### config.mk
export PLATFORM = asap7
export DESIGN_NAME = id_stage_flat
export DESIGN_NICKNAME = d
export VERILOG_FILES = /design/src/rtl/id_stage_if.sv /design/src/rtl/id_stage.sv /design/src/flat_wrapper.sv
export SDC_FILE = /design/constraint.sdc
export NUM_CORES = 2
export LEC_CHECK = 0
export ABC_CLOCK_PERIOD_IN_PS = 739
export BUFFER_PORTS_ARGS = -buffer_cell BUFx2_ASAP7_75t_R
export CORE_MARGIN = 1
export CORE_UTILIZATION = 45
export CORNER = BC
export CTS_CLUSTER_DIAMETER = 25
export DETAILED_ROUTE_END_ITERATION = 12
export HOLD_SLACK_MARGIN = 8.0
export PLACE_DENSITY = 0.64
export SLEW_MARGIN = 0
export SYNTH_ARGS = -nofsm -noshare
export SYNTH_HDL_FRONTEND = slang
export SYNTH_SLANG_ARGS = --single-unit
### constraint.sdc
# times in ps, capacitances in fF
create_clock -name clk -period 739 [get_ports clk]
set_input_delay 147.8 -clock clk [delete_from_list [all_inputs] [get_ports clk]]
set_output_delay 147.8 -clock clk [all_outputs]
set_load 2 [all_outputs]
### src/rtl/id_stage_if.sv
// Decode-stage port bundle: fetch-side inputs, forwarding/writeback taps, next-PC and D/E outputs.
interface id_stage_if;
  logic [31:0] F_instruc;
  logic [31:0] FD_PC;
  logic [31:0] F_PC;
  logic        stall;
  logic        M_fwd_en;
  logic [4:0]  M_fwd_addr;
  logic [31:0] M_fwd_data;
  logic        W_we;
  logic [4:0]  W_addr;
  logic [31:0] W_data;
  logic [31:0] F_NPC;
  logic [31:0] DE_instruc;
  logic [31:0] DE_PC;
  logic [31:0] DE_rs_val;
  logic [31:0] DE_rt_val;
  logic [31:0] DE_imm32;
  logic [4:0]  DE_dst;

  modport slave (
    input  F_instruc, FD_PC, F_PC, stall,
    input  M_fwd_en, M_fwd_addr, M_fwd_data,
    input  W_we, W_addr, W_data,
    output F_NPC, DE_instruc, DE_PC, DE_rs_val, DE_rt_val, DE_imm32, DE_dst
  );

  modport master (
    output F_instruc, FD_PC, F_PC, stall,
    output M_fwd_en, M_fwd_addr, M_fwd_data,
    output W_we, W_addr, W_data,
    input  F_NPC, DE_instruc, DE_PC, DE_rs_val, DE_rt_val, DE_imm32, DE_dst
  );
endinterface

### src/rtl/id_stage.sv
// MIPS decode stage: register file, operand forwarding, branch/jump resolution
// with one delay slot, and the D/E pipeline register.
module id_stage #(
  parameter logic [31:0] RESET_PC = 32'h0000_3000,
  parameter int          NREG     = 32
) (
  input  logic        clk,
  input  logic        reset,
  id_stage_if.slave   bus
);
  typedef struct packed {
    logic [31:0] instr;
    logic [31:0] pc;
    logic [31:0] rs_val;
    logic [31:0] rt_val;
    logic [31:0] imm;
    logic [4:0]  dst;
  } de_t;

  localparam logic [5:0] OP_R = 6'h00, OP_J = 6'h02, OP_JAL = 6'h03, OP_BEQ = 6'h04,
                         OP_ORI = 6'h0d, OP_LUI = 6'h0f, OP_LW = 6'h23, OP_SW = 6'h2b;
  localparam logic [5:0] FN_JR = 6'h08, FN_ADDU = 6'h21, FN_SUBU = 6'h23;

  logic [31:0] rf [NREG];
  de_t         de_q, d;
  logic [31:0] rs_v, rt_v, npc, sext;

  logic [31:0] instr;
  logic [5:0]  op, funct;
  logic [4:0]  rs, rt, rd;
  logic [15:0] imm16;

  assign instr = bus.F_instruc;
  assign op    = instr[31:26];
  assign rs    = instr[25:21];
  assign rt    = instr[20:16];
  assign rd    = instr[15:11];
  assign funct = instr[5:0];
  assign imm16 = instr[15:0];
  assign sext  = {{16{imm16[15]}}, imm16};

  // M result is younger than WB, so it wins when both target the same register.
  function automatic logic [31:0] opnd(
    input logic [4:0] a, input logic [31:0] rfv,
    input logic men, input logic [4:0] ma, input logic [31:0] md,
    input logic we, input logic [4:0] wa, input logic [31:0] wd);
    if (a == 5'd0)             return 32'd0;
    else if (men && ma == a)   return md;
    else if (we && wa == a)    return wd;
    else                       return rfv;
  endfunction

  assign rs_v = opnd(rs, rf[rs], bus.M_fwd_en, bus.M_fwd_addr, bus.M_fwd_data,
                     bus.W_we, bus.W_addr, bus.W_data);
  assign rt_v = opnd(rt, rf[rt], bus.M_fwd_en, bus.M_fwd_addr, bus.M_fwd_data,
                     bus.W_we, bus.W_addr, bus.W_data);

  always_comb begin
    d        = '0;
    d.instr  = instr;
    d.pc     = bus.FD_PC;
    d.rs_val = rs_v;
    d.rt_val = rt_v;
    npc      = bus.F_PC + 32'd4;
    case (op)
      OP_R: begin
        case (funct)
          FN_ADDU, FN_SUBU: d.dst = rd;
          FN_JR:            npc   = rs_v;
          default: ;
        endcase
      end
      OP_ORI: begin d.imm = {16'd0, imm16}; d.dst = rt; end
      OP_LUI: begin d.imm = {imm16, 16'd0}; d.dst = rt; end
      OP_LW:  begin d.imm = sext;           d.dst = rt; end
      OP_SW:  d.imm = sext;
      OP_BEQ: begin
        d.imm = sext;
        if (rs_v == rt_v) npc = bus.FD_PC + 32'd4 + {sext[29:0], 2'b00};
      end
      OP_J:   npc = {bus.FD_PC[31:28], instr[25:0], 2'b00};
      OP_JAL: begin
        npc      = {bus.FD_PC[31:28], instr[25:0], 2'b00};
        d.dst    = 5'd31;
        d.rs_val = bus.FD_PC + 32'd8;  // link value rides the rs operand into E
        d.rt_val = 32'd0;
      end
      default: ;
    endcase
  end

  always_ff @(posedge clk) begin
    if (reset) begin
      for (int i = 0; i < NREG; i++) rf[i] <= 32'd0;
    end else if (bus.W_we && bus.W_addr != 5'd0) begin
      rf[bus.W_addr] <= bus.W_data;
    end
  end

  always_ff @(posedge clk) begin
    if (reset || bus.stall) de_q <= '0;
    else                    de_q <= d;
  end

  assign bus.F_NPC      = npc;
  assign bus.DE_instruc = de_q.instr;
  assign bus.DE_PC      = de_q.pc;
  assign bus.DE_rs_val  = de_q.rs_val;
  assign bus.DE_rt_val  = de_q.rt_val;
  assign bus.DE_imm32   = de_q.imm;
  assign bus.DE_dst     = de_q.dst;

  // Shift amount is not decoded; the start-up PC is owned by fetch.
  logic unused_ok;
  assign unused_ok = ^{instr[10:6], RESET_PC};
endmodule

### src/flat_wrapper.sv
// flat-port wrapper written by rule: the top's interface ports become plain ports
module id_stage_flat 
#(
  parameter logic [31:0] RESET_PC = 32'h0000_3000,
  parameter int          NREG     = 32
)
  (clk, reset, bus_F_instruc, bus_FD_PC, bus_F_PC, bus_stall, bus_M_fwd_en, bus_M_fwd_addr, bus_M_fwd_data, bus_W_we, bus_W_addr, bus_W_data, bus_F_NPC, bus_DE_instruc, bus_DE_PC, bus_DE_rs_val, bus_DE_rt_val, bus_DE_imm32, bus_DE_dst);
  id_stage_if bus_i ();
  input  logic clk;
  input  logic reset;
  input wire logic [$bits(bus_i.F_instruc)-1:0] bus_F_instruc;
  input wire logic [$bits(bus_i.FD_PC)-1:0] bus_FD_PC;
  input wire logic [$bits(bus_i.F_PC)-1:0] bus_F_PC;
  input wire logic [$bits(bus_i.stall)-1:0] bus_stall;
  input wire logic [$bits(bus_i.M_fwd_en)-1:0] bus_M_fwd_en;
  input wire logic [$bits(bus_i.M_fwd_addr)-1:0] bus_M_fwd_addr;
  input wire logic [$bits(bus_i.M_fwd_data)-1:0] bus_M_fwd_data;
  input wire logic [$bits(bus_i.W_we)-1:0] bus_W_we;
  input wire logic [$bits(bus_i.W_addr)-1:0] bus_W_addr;
  input wire logic [$bits(bus_i.W_data)-1:0] bus_W_data;
  output wire logic [$bits(bus_i.F_NPC)-1:0] bus_F_NPC;
  output wire logic [$bits(bus_i.DE_instruc)-1:0] bus_DE_instruc;
  output wire logic [$bits(bus_i.DE_PC)-1:0] bus_DE_PC;
  output wire logic [$bits(bus_i.DE_rs_val)-1:0] bus_DE_rs_val;
  output wire logic [$bits(bus_i.DE_rt_val)-1:0] bus_DE_rt_val;
  output wire logic [$bits(bus_i.DE_imm32)-1:0] bus_DE_imm32;
  output wire logic [$bits(bus_i.DE_dst)-1:0] bus_DE_dst;
  assign bus_i.F_instruc = bus_F_instruc;
  assign bus_i.FD_PC = bus_FD_PC;
  assign bus_i.F_PC = bus_F_PC;
  assign bus_i.stall = bus_stall;
  assign bus_i.M_fwd_en = bus_M_fwd_en;
  assign bus_i.M_fwd_addr = bus_M_fwd_addr;
  assign bus_i.M_fwd_data = bus_M_fwd_data;
  assign bus_i.W_we = bus_W_we;
  assign bus_i.W_addr = bus_W_addr;
  assign bus_i.W_data = bus_W_data;
  assign bus_F_NPC = bus_i.F_NPC;
  assign bus_DE_instruc = bus_i.DE_instruc;
  assign bus_DE_PC = bus_i.DE_PC;
  assign bus_DE_rs_val = bus_i.DE_rs_val;
  assign bus_DE_rt_val = bus_i.DE_rt_val;
  assign bus_DE_imm32 = bus_i.DE_imm32;
  assign bus_DE_dst = bus_i.DE_dst;
  id_stage #(.RESET_PC(RESET_PC), .NREG(NREG)) u_core (.clk(clk), .reset(reset), .bus(bus_i));
endmodule
# After elaboration in Yosys (flattened, before gate mapping)
# Memories as Yosys holds them, arrays and structs flattened.
# Index checks and enable logic that the tools add are counted.
dict set report word_totals {
  mem_bits_ro 0
  ramBits 1024
  regBits 165
  wordCells 63
  latch_bits 0
  memories 1
  in_bits 175
  out_inout_bits 197
}
# name words width rd rd_ports_with_merged_regs wr line
set mem_list {}
lappend mem_list {u_core.rf 32 32 2 0 32 id_stage.sv:24} ;# logic [31:0] rf [NREG];
dict set report op_classes {
  shifts 0
  n_addsub 4
  n_bitwise 0
  div 0
  mux 21
  n_lt_le_gt_ge 0
  multipliers 0
  eq_ne 15
  n_reduce_logical 16
}
# op n
set op_table {}
lappend op_table {{2-to-1 mux 32 bit} 9}
lappend op_table {{one-hot mux 32 bit (3 select lines)} 2}
lappend op_table {{adder 32 x 3 -> 32 bit (second input constant)} 2}
lappend op_table {{2-to-1 mux 64 bit} 1}
lappend op_table {{adder 32 bit} 1}
lappend op_table {{adder 32 x 4 -> 32 bit (second input constant)} 1}
lappend op_table {{equality test 32 bit} 1}
lappend op_table {{OR reduction 32 bit} 1}
lappend op_table {{equality test 6 bit (second input constant)} 4}
lappend op_table {{equality test 5 bit} 4}
lappend op_table {{equality test 6 x 4 -> 1 bit (second input constant)} 3}
lappend op_table {{one-hot mux 5 bit (3 select lines)} 1}
lappend op_table {{equality test 6 x 2 -> 1 bit (second input constant)} 2}
lappend op_table {{logical NOT 5 bit} 2}
lappend op_table {{2-to-1 mux 5 bit} 2}
lappend op_table {{equality test 6 x 3 -> 1 bit (second input constant)} 1}
lappend op_table {{logical NOT 6 bit} 1}
lappend op_table {{2-to-1 mux 1 bit} 6}
lappend op_table {{OR reduction 2 bit} 3}
lappend op_table {{OR reduction 3 bit} 2}
lappend op_table {{logical AND 1 bit} 5}
lappend op_table {{nonzero test 5 bit} 1}
lappend op_table {{logical OR 1 bit} 1}

# Longest topological paths before layout
dict set report depth {
  ltp_word 8
  depth_mapped 17
  depth_no_buf 12
}

# Worst setup path before layout
# Ideal clock, no wire load.
dict set report synth_path {
  kind {input port to output port}
  start {in bus_F_instruc[22]}
  end {out bus_F_NPC[19]}
  path_buffers 5
  t_arrival_ps 488.6
  path_stages 16
  required_ps 591.2
  slack_ps 102.6
  path_cell_list {BUFx3 > BUFx6f > BUFx3 > BUFx2 > OA211x2 > OAI21x1 > AND3x1 > OA31x2 > AO21x1 > XNOR2x2 > OR4x1 > OR4x1 > NOR3x2 > NAND2x2 > BUFx3 > OA211x2}
}
dict set report synth_between {
  elab_chain_cells 8
}
# item line
set synth_rtl {}
lappend synth_rtl {{from (decl)} flat_wrapper.sv:11} ;# input wire logic [$bits(bus_i.F_instruc)-1:0] bus_F_instruc;
lappend synth_rtl {{branches (longest 4 deep; another with memory read (32 x 32 bit))} --}
lappend synth_rtl {{2-to-1 mux 32 bit *} id_stage.sv:47} ;# if (a == 5'd0) return 32'd0;
lappend synth_rtl {{equality test 32 bit} id_stage.sv:79} ;# if (rs_v == rt_v) npc = bus.FD_PC + 32'd4 + {sext[29:0], 2'b00};
lappend synth_rtl {{2-to-1 mux 32 bit} id_stage.sv:79}
lappend synth_rtl {{one-hot mux 32 bit (3 select lines) *} id_stage.sv:65} ;# case (op)
lappend synth_rtl {{to (decl)} flat_wrapper.sv:21} ;# output wire logic [$bits(bus_i.F_NPC)-1:0] bus_F_NPC;
# Every way passes the cells marked *.

# Worst setup path in the final report
dict set report layout_path {
  start {in bus_F_instruc[21]}
  end {out bus_F_NPC[1]}
}
# The elaborated chain is that of the path after synthesis.

==> flow_summary.ini <==
[sta]
period_minus_slack_ps = 741
worstMarginPinSlew_ps = 464
skew_ps = 10.0
slew_violations = 57
rsz0062_at_grt = true
setup_viol = 9
timing.final.ws_setup_ps = -2.41
fin_setup_tns_ps = -9.29
hold_ws_ps = 46.2
fmax_mhz = 1350
post-route-period-util = 1.00
final-hold-violation-count = 0
slew_headroom = -0.450

[pwr]
p_int_uw = 4290
pwr-share-seq = 0.418
peakVddDrop_v = 0.00463
p_leak_uw = 0.790
power.switching_uw = 1560
swShare = 0.266
p_comb_frac = 0.185
pwr-share-clk = 0.397
power.density_nw_per_um2 = 5240
power_uw = 5850

[cts]
clock_sinks = 1157
numCtsBuffers = 66
cts_tree = built
clk_pin_slew_ps = 14
cts_root_buf = BUFx16f
h-tree-depth = 3
clock_path_buffers = 3
clk_latency_ps = 81

[layout]
nets = 8837
finish.utilization = 0.472
diodes = 0
drive_above_1_share = 0.410
area_growth_pct = 4.45
finalNonFillerCells = 9161
fillCellCount = 11500

[grt]
grt_pass1_vias = 72700
overflow = 0
grt_start_max_net_pins = 112
grt_first_pass_wirelength_um = 50000
grt_use_total = 0.162

[die]
num_rows = 180
die_w_um = 50.7
initial_core_util = 0.452
coreArea_sq_um = 2370
die-area_sq_um = 2570
io_pins = 372
die_y_um = 50.7

[setup_path]
reg2reg_depth = 10
timing.rr.start = u_core.rf[25][25]
regToRegSetupSlack_ps = 462
r2r-end = u_core.bus.DE_rs_val[25]
arrival_ps = 594
worstSetupPathType = in -> out
crit_path_end_kind = primary output
start_kind = input pin
crit_fanout = 51
worstPathRequired_ps = 591

[logic_synthesis]
netlist_instances = 8824
ys_seq_area_frac = 0.316
synth_top_area_cell = DFFHQNx1
syn_area_sq_um = 1070
synth_warnings = 1
dominantRegCellSynth = DFFHQNx1
synth_area_leaders = DFFHQNx1, OA21x2, OA211x2, OAI21x1, NAND2x1
avgSynthCellArea_sq_um = 0.121
postSynth.asyncResetShare = 0
synth_top_area_frac = 0.316
synth_cell_type_count = 50
syn_nets = 9000
ys_ff_latch = 1157

[worst_hold_path]
holdPathStages = 2
hold_class = reg -> reg
worst_hold_startpoint = u_core.rf[23][31]
hold_path_end = u_core.rf[23][31]

[placed_design]
io_buffers = 371
dpl.hpwl_um = 23600
post-place-cells = 9029
gp_congestion = 0.636

[status]
status = complete, but fails checks
violations = max-slew violations, negative setup slack

[job]
max-cap-violations = 0

[route]
wl_per_cell_um = 4.03
drt-initial-drc-count = 2489
firstDrtPassIters = 6
routed_wl_um = 36900
vias = 89000
ant_nets = 0
avgViaCountPerCell = 9.71
drc = 0
critical path, cell delays in order:
cell and delay, ps:
BUFx8 19, BUFx6f 32, OA211x2 49, AO21x1 19, OA21x2 17, AO32x1 21
OA211x2 27, XOR2x2 23, OR4x1 26, OR4x2 38, NOR3x2 23, BUFx3 19
AND4x1 22, AO211x2 18, BUFx2 15
power by group through the flow:
stage,registers [uW],clock network (uW),logic (uW)
floorplan,2520,0,830
global placement,2520,0,1040
detailed placement,2520,0,1050
CTS,2450,2320,1050
global route,2440,2380,1100
finish,2440,2320,1080
state kept, by name, indices dropped and copies added, names as in the netlist:
signal                 cells
u_core.bus.DE_imm32       32
u_core.bus.DE_rt_val      32
u_core.bus.DE_instruc     32
u_core.bus.DE_dst          5
u_core.bus.DE_rs_val      32
u_core.rf                992
u_core.bus.DE_PC          32
cell usage after synthesis, types with 97 or more instances:
library cell and count:
OA21x2 1209, DFFHQNx1 1157, BUFx2 848, NAND2x1 798
OA211x2 798, OAI21x1 790, INVx1 743, AO21x1 608
AND2x2 294, AO32x1 224, OR3x1 214, NOR2x1 209
OR2x2 105, AND3x1 104, XNOR2x2 99, AO221x1 97
timing repair:
item / CTS / global route
setup buffers: 0 / 8
setup endpoints to repair: 0 / 32
gates resized for setup: 0 / 57
hold buffers: 0 / 0
final cells by class:
type	count	area, sq um	share of cell area
multi-input combinational	5955	628	0.562
sequential	1157	337	0.302
timing repair buffer	734	68.8	0.0616
clock buffer	98	34.4	0.0308
inverter	747	33.0	0.0295
tap	451	13.2	0.0118
clock inverter	19	2.42	0.00217
metrics by stage:
step	cell area, sq um	worst slack (ps)
floorplan	1070	103
global placement	1080	17.5
detailed placement	1080	13.4
CTS	1110	12.6
global route	1120	-0.365
finish	1120	-2.41
cells in the final DEF, fill, tap and decap left out, types with 208 or more instances in the layout:
cell type  count
OAI21x1      790
DFFHQNx1    1157
NAND2x1      775
NOR2x1       208
AO32x1       224
INVx1        737
OA21x2      1209
AND2x2       290
BUFx3        230
AO21x1       608
OA211x2      798
BUFx2        372
worst max path at each step:
stage / from / end / slack [ps] / cells after the start
2_1_floorplan: bus_F_instruc[22] / bus_F_NPC[19] / 103 / 16
3_3_place_gp: bus_F_instruc[21] / bus_F_NPC[29] / 18 / 16
3_5_place_dp: bus_F_instruc[21] / bus_F_NPC[29] / 13 / 16
4_1_cts: bus_F_instruc[21] / bus_F_NPC[29] / 13 / 16
5_1_grt: bus_F_instruc[17] / bus_F_NPC[29] / -0.4 / 17
6_report: bus_F_instruc[21] / bus_F_NPC[1] / -2 / 15
kinds of logic (layout without fill, tap and decap cells):
logic type	Yosys count	in the layout	share of synthesized area
DFF	1157	1157	0.316
buffers and inverters	1712	1598	0.0992
xor gates and xnor gates	182	182	0.0273
and+or+nand+nor	1853	1853	0.154
AOI/OAI and AO/OA	3906	3906	0.402
adders and majority gates	14	14	0.00179
layer usage:
metal  global-route usage  vias up  wire length, um
M4                 0.0793      760             6610
M5                 0.0291       52              987
M3                  0.316     8266            17100
M1                      -    30600                -
M2                  0.366    49300            12100
M6                0.00111        7               66
M7               0.000596        -               17
(Power assumes the default switching activity.)
